`src/rtl/ext_onehot_decoder_pkg.sv`:
```
// Shared types and constants for the one-hot kmer decoder.
// Optional feature macro: ERR_COUNTER_EN (adds err_count output).
package ext_onehot_decoder_pkg;

    localparam int BASE_LEN    = 2;
    localparam int ONE_HOT_LEN = 4;

    localparam int EXTENDER_OUT_PART_COUNT       = 2;
    localparam int KMER_LEN                      = 4;
    localparam int SORTER_EXTENDER_INDICES_COUNT = 4;

    localparam int PART_COUNT = EXTENDER_OUT_PART_COUNT;
    localparam int KMER_BASES = KMER_LEN;
    localparam int SEQ_COUNT  = SORTER_EXTENDER_INDICES_COUNT;

    localparam int PARTS_PER_KMER = KMER_BASES / PART_COUNT;

    localparam int PART_W    = PART_COUNT * ONE_HOT_LEN;
    localparam int PART_BITS = PART_COUNT * BASE_LEN;
    localparam int KMER_W    = KMER_BASES * BASE_LEN;
    localparam int SEQ_W     = $clog2(SEQ_COUNT);
    localparam int CNT_W     =
        (PARTS_PER_KMER > 1) ? $clog2(PARTS_PER_KMER) : 1;

    typedef logic [BASE_LEN-1:0]    base_t;
    typedef logic [KMER_W-1:0]      kmer_t;
    typedef logic [ONE_HOT_LEN-1:0] onehot_t;

    localparam onehot_t OH_A = 4'b0001;
    localparam onehot_t OH_C = 4'b0010;
    localparam onehot_t OH_G = 4'b0100;
    localparam onehot_t OH_T = 4'b1000;

    // Number of set bits in a per-slot invalid vector.
    function automatic logic [1:0] count_bad(
        input logic [PART_COUNT-1:0] v
    );
        logic [1:0] n;
        n = '0;
        for (int i = 0; i < PART_COUNT; i++) begin
            n = n + {1'b0, v[i]};
        end
        return n;
    endfunction

endpackage

```
`src/rtl/ext_onehot_decoder_base.sv`:
```
// Combinational decode of one one-hot slot to a 2-bit base.
// Zero or multi-hot codes map to A and raise invalid_o.
module onehot_base_decoder
    import ext_onehot_decoder_pkg::*;
(
    input  onehot_t slot_i,
    output base_t   base_o,
    output logic    invalid_o
);

    // Map each legal code to its base; anything else is an error.
    always_comb begin
        base_o    = '0;
        invalid_o = 1'b0;
        case (slot_i)
            OH_A:    base_o = 2'b00;
            OH_C:    base_o = 2'b01;
            OH_G:    base_o = 2'b10;
            OH_T:    base_o = 2'b11;
            default: invalid_o = 1'b1;
        endcase
    end

endmodule

```
`src/rtl/ext_onehot_decoder.sv`:
```
// Reassembles one-hot parts into kmers with seq tags and error flags.
// Optional feature macro: ERR_COUNTER_EN (adds err_count output).
module ext_onehot_decoder
    import ext_onehot_decoder_pkg::*;
(
    input  logic              clk,
    input  logic              rst,
    input  logic              in_valid,
    output logic              in_ready,
    input  logic [PART_W-1:0] in_part,
    input  logic              in_last,
    output logic              out_valid,
    input  logic              out_ready,
    output kmer_t             out_kmer,
    output logic [SEQ_W-1:0]  out_seq,
    output logic              out_err,
    output logic              out_last,
    output logic              frag_done
`ifdef ERR_COUNTER_EN
    ,
    output logic [7:0]        err_count
`endif
);

    localparam logic [CNT_W-1:0] LAST_CNT = CNT_W'(PARTS_PER_KMER - 1);
    localparam logic [SEQ_W-1:0] SEQ_MAX  = SEQ_W'(SEQ_COUNT - 1);

    base_t                 dec_base [PART_COUNT];
    logic [PART_COUNT-1:0] dec_bad;
    logic [PART_BITS-1:0]  part_bits;

    logic [CNT_W-1:0] part_cnt_q, part_cnt_d;
    kmer_t            acc_q, acc_d;
    logic             acc_err_q, acc_err_d;

    logic             out_valid_q, out_valid_d;
    kmer_t            out_kmer_q, out_kmer_d;
    logic [SEQ_W-1:0] seq_q, seq_d;
    logic             out_err_q, out_err_d;
    logic             out_last_q, out_last_d;
    logic             frag_done_q, frag_done_d;

    logic  completes, acc_fire, out_fire, emit, truncated;
    kmer_t acc_shift, emit_kmer;

    for (genvar g = 0; g < PART_COUNT; g++) begin : g_dec
        onehot_base_decoder u_dec (
            .slot_i    (in_part[g*ONE_HOT_LEN +: ONE_HOT_LEN]),
            .base_o    (dec_base[g]),
            .invalid_o (dec_bad[g])
        );
    end

    // Slot 0 is the earlier base, so it lands in the upper bits.
    always_comb begin
        part_bits = '0;
        for (int i = 0; i < PART_COUNT; i++) begin
            part_bits[PART_BITS-1-i*BASE_LEN -: BASE_LEN] = dec_base[i];
        end
    end

    assign completes = (part_cnt_q == LAST_CNT) || in_last;
    assign in_ready  = !(out_valid_q && !out_ready && in_valid && completes);
    assign acc_fire  = in_valid && in_ready;
    assign out_fire  = out_valid_q && out_ready;
    assign emit      = acc_fire && completes;
    assign truncated = (part_cnt_q != LAST_CNT);

    // Short kmers are left-aligned so missing bases pad as A.
    assign acc_shift = (acc_q << PART_BITS) | kmer_t'(part_bits);
    assign emit_kmer =
        acc_shift << (PART_BITS * int'(LAST_CNT - part_cnt_q));

    // Accumulator: gather parts, clear when a kmer is handed off.
    always_comb begin
        part_cnt_d = part_cnt_q;
        acc_d      = acc_q;
        acc_err_d  = acc_err_q;
        if (emit) begin
            part_cnt_d = '0;
            acc_d      = '0;
            acc_err_d  = 1'b0;
        end else if (acc_fire) begin
            part_cnt_d = part_cnt_q + CNT_W'(1);
            acc_d      = acc_shift;
            acc_err_d  = acc_err_q | (|dec_bad);
        end
    end

    // Output register: reload on emit, drop valid on a bare handshake.
    always_comb begin
        out_valid_d = out_valid_q;
        out_kmer_d  = out_kmer_q;
        out_err_d   = out_err_q;
        out_last_d  = out_last_q;
        seq_d       = seq_q;
        frag_done_d = out_fire && out_last_q;
        if (out_fire) begin
            out_valid_d = 1'b0;
            if (out_last_q || seq_q == SEQ_MAX) begin
                seq_d = '0;
            end else begin
                seq_d = seq_q + SEQ_W'(1);
            end
        end
        if (emit) begin
            out_valid_d = 1'b1;
            out_kmer_d  = emit_kmer;
            out_err_d   = acc_err_q | (|dec_bad) | truncated;
            out_last_d  = in_last;
        end
    end

    // State registers for accumulator, output and fragment pulse.
    always_ff @(posedge clk or posedge rst) begin
        if (rst) begin
            part_cnt_q  <= '0;
            acc_q       <= '0;
            acc_err_q   <= 1'b0;
            out_valid_q <= 1'b0;
            out_kmer_q  <= '0;
            out_err_q   <= 1'b0;
            out_last_q  <= 1'b0;
            seq_q       <= '0;
            frag_done_q <= 1'b0;
        end else begin
            part_cnt_q  <= part_cnt_d;
            acc_q       <= acc_d;
            acc_err_q   <= acc_err_d;
            out_valid_q <= out_valid_d;
            out_kmer_q  <= out_kmer_d;
            out_err_q   <= out_err_d;
            out_last_q  <= out_last_d;
            seq_q       <= seq_d;
            frag_done_q <= frag_done_d;
        end
    end

    assign out_valid = out_valid_q;
    assign out_kmer  = out_kmer_q;
    assign out_seq   = seq_q;
    assign out_err   = out_err_q;
    assign out_last  = out_last_q;
    assign frag_done = frag_done_q;

`ifdef ERR_COUNTER_EN
    logic [7:0] err_cnt_q, err_cnt_d;
    logic [8:0] err_sum;

    assign err_sum = {1'b0, err_cnt_q} + 9'(count_bad(dec_bad));

    // Count invalid one-hot codes on accepted parts, saturating.
    always_comb begin
        err_cnt_d = err_cnt_q;
        if (acc_fire) begin
            err_cnt_d = err_sum[8] ? 8'hFF : err_sum[7:0];
        end
    end

    // Error counter register, cleared only by reset.
    always_ff @(posedge clk or posedge rst) begin
        if (rst) begin
            err_cnt_q <= '0;
        end else begin
            err_cnt_q <= err_cnt_d;
        end
    end

    assign err_count = err_cnt_q;
`endif

endmodule

```
`config.mk`:
```
export PLATFORM = ihp-sg13g2
export DESIGN_NAME = ext_onehot_decoder
export DESIGN_NICKNAME = d
export VERILOG_FILES = /design/src/rtl/ext_onehot_decoder_pkg.sv /design/src/rtl/ext_onehot_decoder_base.sv /design/src/rtl/ext_onehot_decoder.sv
export SDC_FILE = /design/constraint.sdc
export NUM_CORES = 1
export LEC_CHECK = 0
export ABC_AREA = 1
export ABC_CLOCK_PERIOD_IN_PS = 1600
export BUFFER_PORTS_ARGS = -buffer_cell sg13g2_buf_2
export CAP_MARGIN = 25
export CORE_AREA = 24 24 87 90
export DETAILED_ROUTE_END_ITERATION = 6
export DIE_AREA = 0 0 111 114
export GPL_ROUTABILITY_DRIVEN = 0
export PLACE_DENSITY_LB_ADDON = 0.12
export SLEW_MARGIN = 10
export SYNTH_ARGS = -nofsm -noshare
export SYNTH_HDL_FRONTEND = slang
export SYNTH_SLANG_ARGS = --single-unit
```
`constraint.sdc`:
```
create_clock -name clk -period 1.6 [get_ports clk]
set_input_delay 0.24 -clock clk [delete_from_list [all_inputs] [get_ports clk]]
set_output_delay 0.24 -clock clk [all_outputs]
set_load 0.005 [all_outputs]
```
# Word-level counts from Yosys, hierarchy flattened
# Index checks and enable logic that the tools add are counted.
# word_totals
reg_bits	20
input_bits	13
out_inout_bits	15
wordCells	55
# op_classes
n_addsub	3
n_eq_ne	9
n_shift	1
n_mux	13
n_bitwise	4
n_reduce_logical	16
# op_table
op	n
<< shifter 8 x 32 -> 8 bit	1
one-hot mux 2 bit (3 select lines)	2
== test 4 x 1 -> 1 bit (second input constant)	2
== test 4 x 2 -> 1 bit (second input constant)	2
== test 4 x 3 -> 1 bit (second input constant)	2
== test 4 bit (second input constant)	2
2-to-1 mux 1 bit	8
2-to-1 mux 4 bit	2
bitwise OR 8 x 4 -> 8 bit	1
OR reduction 4 bit	2
logical AND 1 bit	7
nonzero test 2 bit	2
adder 2 x 1 -> 2 bit (second input constant)	1
== test 2 bit (second input constant)	1
logical NOT 1 bit	2
logical OR 1 bit	2
2-to-1 mux 2 bit	1
bitwise OR 1 bit	2
OR reduction 2 bit	1
subtractor 1 x 1 -> 2 bit (first input constant)	1
adder 1 bit (second input constant)	1
inverter 1 bit	1

# Depth between registers and ports, before layout
# Gate-level depths: netlist (run 1).
# logic_depth
word_depth	8
ltp_mapped	7
mapped_depth_nobuf	7

# Modules after synthesis
# A second synthesis (run 1) with hierarchy kept.
# unflattened
hier_cells	127
hier_area_um2	1943.2
# by_module_without_submodules
mod	n_inst	cells_per_inst	area_each_um2	seq_area_each_um2
ext_onehot_decoder	1	101	1692.8	979.8
onehot_base_decoder	2	13	125.2	0.0

# Least setup slack after synthesis (run 1)
# OpenSTA, ideal clock, no wires.
# synth_path
path_kind	input to register
from	input in_valid
to	register out_valid_q (netlist: out_valid)
setup_ns	0.119
arrival_ns	0.749
path_slack_ns	0.732
stages	7
cell_sequence	nand2_1 > nor2_1 > nand2b_2 > nand3_1 > inv_4 > buf_8 > a21o_1
# synth_between
elab_chain_len	6
# synth_lines
element	line_no	rtl
from (decl)	ext_onehot_decoder.sv:8	input logic in_valid,
logical AND 1 bit (*) (2 in a row)	ext_onehot_decoder.sv:63	assign in_ready = !(out_valid_q && !out_ready && in_valid && completes);
logical NOT 1 bit (*)	ext_onehot_decoder.sv:63	
named net in_ready	ext_onehot_decoder.sv:9	output logic in_ready,
logical AND 1 bit (*)	ext_onehot_decoder.sv:64	assign acc_fire = in_valid && in_ready;
logical AND 1 bit (*)	ext_onehot_decoder.sv:66	assign emit = acc_fire && completes;
2-to-1 mux 1 bit or nonzero test 2 bit (tied branches)	--	
to (signal assigned)	ext_onehot_decoder.sv:130	out_valid_q <= out_valid_d;
to (decl)	ext_onehot_decoder.sv:36	logic out_valid_q, out_valid_d;
# Mark *: on every way through the listed nets, which the timed path passes. The rest lies on a longest branch.
# A chain may end at the register's enable or synchronous reset.

# Worst setup path in the final report (run 1)
# layout_path
from	register part_cnt_q
to	register out_kmer_q[6] (netlist: out_kmer[6])
# layout_between
elab_chain_len	5
# layout_lines
element	line_no	rtl
from (decl)	ext_onehot_decoder.sv:32	logic [CNT_W-1:0] part_cnt_q, part_cnt_d;
from (signal assigned)	ext_onehot_decoder.sv:127	part_cnt_q <= part_cnt_d;
parallel branches: the longest is 5 deep, another holds subtractor 1 x 1 -> 2 bit	--	
to (signal assigned)	ext_onehot_decoder.sv:131	out_kmer_q <= out_kmer_d;
to (decl)	ext_onehot_decoder.sv:37	kmer_t out_kmer_q, out_kmer_d;
# Several ways; the timed one is not identified.

==> out/qor.yml, run 1 <==
run_status:
  outcome: "complete, no violations"
global_routing:
  grt_first_pass_wirelength_um: 5400
  grt_antenna_before_repair: 0
  gr-usage-all-layers_pct: 3.97
  first_global_vias: 913
  grt_max_degree: 9
  grt_overflow: 0
cells_and_area:
  diodes: 0
  drive_gt1_share_pct: 21.6
  fin_util_pct: 56.2
  layout.cells.non_filler: 162
  area_growth_pct: 15.6
  nNetsFinal: 177
yosys:
  yosys-top-cells-area: "dfrbpq_1 (53%), nand2_1 (9.4%), nor2_1 (7.1%)"
  yosys.area.top_type_share_pct: 53.0
  avgSynthCellArea_um2: 14.4
  yosys_register_bits: 20
  synth_warnings: 1
  ys_seq_area_share_pct: 53.0
  syn_inst: 128
  syn_nets: 141
  yosysTopAreaCell: "dfrbpq_1"
  syn-cell-area_um2: 1850
  yosysUniqueCellTypes: 19
job:
  drv_cap: 0
pwr:
  p_int_w: 0.000914
  switchingPower_w: 0.000228
  powerDensity_nw_per_um2: 535
  clockPowerShare_pct: 14.1
  total_leakage_power_nw: 111
  netSwitchingFraction_pct: 20.0
  pwr-share-seq_pct: 69.7
  peakVddDrop_v: 0.00340
  power_frac_comb_pct: 16.1
clocking:
  cts_root_buf: "buf_2"
  postCtsSetupRepairBufs: 0
  htree_levels: 2
  cts_buffer_depth: 2
  postCtsHoldBufs: 0
  cts_inserted_buffers: 5
  cts.sinks: 20
  clk_pin_slew_ps: 60
  clkLatencyLatePin_ps: 190
  postCtsResizedCells: 0
  cts_tree: "done"
setup_path:
  crit_required_ps: 1670
  critPathMaxFanout: 8
  worstSetupPathType: "flip-flop to flip-flop"
  arrival_ps: 1210
  critPathLaunchType: "flip-flop"
  endpoint_kind: "flip-flop"
sta:
  period_needed_ps: 1150
  fin_crit_sh_pct: 71.6
  tightest_slew_ps: 222
  fin_skew_ps: 4.54
  drv_fanout: 0
  rsz0062_at_grt: "no"
  relSlewSlack_pct: 91.1
  setup_viol: 0
  fmax_ghz: 0.873
  setup_tns_ps: 0
  slew_viol_final: 0
  hold_violations: 0
detailed_routing:
  routed_wl_um: 3410
  drtAntennaViolNets: 0
  drc: 0
  firstDrtPassIters: 2
  drtIter0Drc: 52
  num_vias: 884
  routedWlPerCell_um: 21.0
  routed_via_density: 5.46
die:
  tap_cells: 0
  fp-row-count: 16
  die_h_um: 114
  initial_core_util_pct: 48.6
  dieArea_um2: 12700
  core_area_um2: 3800
  io_pins: 28
  die_w_um: 111
hold_path:
  hold_class: "input port to flip-flop"
placement:
  port_buffers: 27
  dp_hpwl_um: 2830
  place_inst: 157
[per-layer routing]
metal / wire length, µm / share of wire (%) / track usage (%) / vias to the layer above
Metal1: - / - / - / 479
Metal2: 1810 / 53 / 9.56 / 401
Metal3: 1590 / 47 / 6.68 / 4
Metal4: 6 / 0.18 / 0 / 0
Metal5: 0 / 0 / 0 / -
[synthesized netlist by cell type, drive strengths merged]
cell     n
inv     24
nand2   24
dfrbpq  20
nor2    19
o21ai   11
a21oi   10
nand3    8
buf      2
nand2b   2
nor2b    2
xor2     2
a21o     1
and3     1
nand4    1
xnor2    1
[final timing paths]
kind                                         start                 endpoint  slack (ps)  cells past startpoint
min                                        in_last     out_last$_DFFE_PP0P_         230                      3
max in group asynchronous                      rst   out_seq[0]$_DFFE_PP0P_         900                      3
min reg2reg                out_kmer[1]$_DFFE_PP0P_  out_kmer[1]$_DFFE_PP0P_         300                      2
min in group asynchronous                      rst  out_kmer[6]$_DFFE_PP0P_         410                      2
max reg2reg                 part_cnt_q$_DFFE_PP0P_  out_kmer[6]$_DFFE_PP0P_         450                      8
max                         part_cnt_q$_DFFE_PP0P_  out_kmer[6]$_DFFE_PP0P_         450                      8
[sequential cells by signal, summed over array words and instances, names as in the netlist]
name        cells
out_valid       1
acc_q           4
out_last        1
out_err         1
out_kmer        8
frag_done       1
part_cnt_q      1
out_seq         2
acc_err_q       1
[kinds of logic (layout without fill, tap and decap cells)]
group	Yosys count	after routing	share of synthesized area (%)
AO/OA/AOI/OAI	22	22	11.0
XOR/XNOR	3	3	2.36
buffers and inverters	26	60	9.04
flip-flops	20	20	53.0
AND/OR/NAND/NOR	57	57	24.6
[stage by stage]
stage	hold slack, ps	total power [W]	setup slack (ps)	area, µm²
2_1_floorplan	271	0.000905	732	1850
3_3_place_gp	287	0.000992	510	2090
3_5_place_dp	294	0.000996	453	2090
4_1_cts	219	0.00115	465	2140
5_1_grt	210	0.00120	357	2140
6_report	227	0.00114	454	2140
[worst max-delay path, stage by stage, from the launching register on]
cell and delay, ps:
dfrbpq_1 260, nor2_2 90, nor2_1 50, nand2b_2 40
nand3_1 200, inv_4 90, buf_1 160, nor2_1 60
a21oi_1 60
[power groups by stage]
stage	Combinational, W	Clock [W]	Sequential (W)
after global routing	0.000210	0.000184	0.000804
after CTS	0.000189	0.000169	0.000797
after detailed placement	0.000188	0	0.000808
after floorplan	0.000103	0	0.000802
after global placement	0.000185	0	0.000807
final	0.000185	0.000161	0.000797
[cell usage in the layout (no fill, tap or decap), drive strengths merged]
cell type and n:
xor2 2, nor2 19, xnor2 1, o21ai 11, nor2b 2, a21oi 10
buf 36, nand4 1, inv 24, nand3 8, a21o 1, dfrbpq 20
and3 1, nand2b 2, nand2 24
[final cells by class]
cell class / count / area (µm²)
Multi-Input combinational cell: 82 / 700
Fill cell: 222 / 1670
Inverter: 24 / 136
Clock buffer: 5 / 45.4
Sequential cell: 20 / 980
Timing Repair Buffer: 31 / 274
(Power assumes the default switching activity.)
==> run 2, diff against run 1 <==
Settings changed: ABC_CLOCK_PERIOD_IN_PS 1600 to 1050, CORE_AREA 24 24 87 90 to not set, CORE_MARGIN set to 24, CORE_UTILIZATION set to 47, DIE_AREA 0 0 111 114 to not set.
Clock period 1.6 ns to 1.05 ns, I/O delays scaled along.
==> out/qor.yml, run 2 (synthesized netlist as in run 1, its figures left out) <==
run_status:
  outcome: "complete, no violations"
detailed_routing:
  drtIter0Drc: 52  # unchanged
  drtAntennaViolNets: 0  # unchanged
  routed_via_density: 5.35  # -1.9%
  routed_wl_um: 3570  # +4.8%
  drt-metal2-wl_um: 2110  # +17%
  drc: 0  # unchanged
  dr_wl_metal4_um: 52  # +770%
  num_vias: 878  # -0.68%
  wl_metal3_um: 1410  # -12%
  routedWlPerCell_um: 21.8  # +3.5%
  firstDrtPassIters: 6  # +4
setup_path:
  crit_required_ps: 1120  # -550 ps
  crit_top_cell: "nor2_1"
  r2r_slack_ps: 130  # -320 ps
  rr_startpoint: "part_cnt_q$_DFFE_PP0P_"
  crit_chain: "nor2_2, nor2_1, nand2b_2, nand3_1, inv_4, buf_8, nor2_1, a21oi_1"
  slowest_stage: "dfrbpq_1"
  r2r_end: "out_kmer[7]$_DFFE_PP0P_"
  worstSetupPathType: "flip-flop to flip-flop"
  worst_r2r_path_depth: 8  # unchanged
  arrival_ps: 990  # -220 ps
  critPathLaunchType: "flip-flop"
  max_stage_delay_ps: 200  # -60 ps
  endpoint_kind: "flip-flop"
  critPathMaxFanout: 8  # unchanged
hold_path:
  hold_class: "input port to flip-flop"
  holdPathStages: 3  # unchanged
  hold_path_end: "out_last$_DFFE_PP0P_"
  holdCritStartpoint: "in_last"
sta:
  hold_slack_ps: 141  # -85.8 ps
  slew_viol_final: 0  # unchanged
  fmax_ghz: 1.09  # +24%
  period_needed_ps: 920  # -225 ps
  setup_tns_ps: 0  # unchanged
  tightest_slew_ps: 228  # +5.75 ps
  fin_crit_sh_pct: 87.7  # +16 points
  hold_violations: 0  # unchanged
  rsz0062_at_grt: "no"
  drv_fanout: 0  # unchanged
  setup_viol: 0  # unchanged
  relSlewSlack_pct: 90.9  # -0.23 points
  fin_skew_ps: 11.2  # +6.65 ps
global_routing:
  grt_antenna_before_repair: 0  # unchanged
  grt_overflow: 0  # unchanged
  grt_max_degree: 9  # unchanged
  gr-usage-all-layers_pct: 4.33  # +0.36 points
  grt_first_pass_wirelength_um: 5730  # +6.1%
  first_global_vias: 909  # -0.44%
cells_and_area:
  nNetsFinal: 179  # +1.1%
  fin_util_pct: 61.3  # +5.2 points
  drive_gt1_share_pct: 23.2  # +1.6 points
  area_growth_pct: 17.5
  final_common_cell: "buf_2"
  fillers: 202  # -9.0%
  final_cell_mix: "buf_2 (34), nand2_1 (24), inv_1 (23)"
  largest_register_ffs: 8  # unchanged
  diodes: 0  # unchanged
clocking:
  htree_levels: 2  # unchanged
  cts_root_buf: "buf_2"
  cts.sinks: 20  # unchanged
  cts_inserted_buffers: 5  # unchanged
  clkLatencyLatePin_ps: 200  # about the same
  clk_pin_slew_ps: 70  # about the same
  cts_buffer_depth: 2  # unchanged
  postCtsResizedCells: 0  # unchanged
  postCtsHoldBufs: 0  # unchanged
  postCtsSetupRepairBufs: 0  # unchanged
  cts_tree: "done"
placement:
  port_buffers: 27  # unchanged
  dp_hpwl_um: 2940  # +3.9%
pwr:
  total_leakage_power_nw: 93.9  # -15%
  peakVddDrop_v: 0.00657  # +93%
  powerDensity_nw_per_um2: 812  # +52%
die:
  initial_core_util_pct: 52.2  # +3.6 points
  tap_cells: 0  # unchanged
  dieArea_um2: 12300  # -3.2%
  die_h_um: 111  # -2.9%
  io_pins: 28  # unchanged
  core_area_um2: 3540  # -7.0%
  fp-row-count: 15  # -1
  die_w_um: 111  # -0.28%
job:
  drv_cap: 0  # unchanged
run 2: worst max-delay path by stage:
stage	slack, ps	startpoint	endpoint
2_1_floorplan	220	out_valid$_DFFE_PP0P_	out_valid$_DFFE_PP0P_
3_3_place_gp	160	in_last	out_err$_DFFE_PP0P_
3_5_place_dp	120	in_last	out_kmer[7]$_DFFE_PP0P_
4_1_cts	130	part_cnt_q$_DFFE_PP0P_	out_kmer[7]$_DFFE_PP0P_
5_1_grt	60	part_cnt_q$_DFFE_PP0P_	out_kmer[7]$_DFFE_PP0P_
6_report	130	part_cnt_q$_DFFE_PP0P_	out_kmer[7]$_DFFE_PP0P_
run 2: per-layer routing:
layer   part of all wire, %  vias up  global-route usage, %
Metal1                    -      486                      -
Metal2                   59      372                   11.5
Metal3                   39       20                   6.42
Metal4                  1.5        0                      0
Metal5                    0        -                      0
run 2: worst max-delay path: cells and delay by family (launching register included):
family | cells | cell delay, ps
simple gates | 5 | 330
flops | 1 | 200
buf+inv | 2 | 190
compound gates | 1 | 60
run 2: cell type report:
class	instances	area, µm²	share of cell area [%]
Clock buffer	5	45.4	2.09
Inverter	24	136	6.27
Sequential cell	20	980	45.2
Timing Repair Buffer	33	308	14.2
Multi-Input combinational cell	82	700	32.3
run 2: power breakdown:
part | internal (W) | switching (W)
Clock | 0.0000948 | 0.000160
Sequential | 0.00117 | 0.0000405
Combinational | 0.000138 | 0.000160
run 2: metrics by stage:
step	setup WS, ps	cell area [µm²]	std cells	total power (W)
final	130	2170	164	0.00176
after global routing	64.6	2170	164	0.00186
after CTS	132	2170	164	0.00178
after detailed placement	123	2120	159	0.00154
after global placement	157	2120	159	0.00152
after floorplan	222	1850	128	0.00138
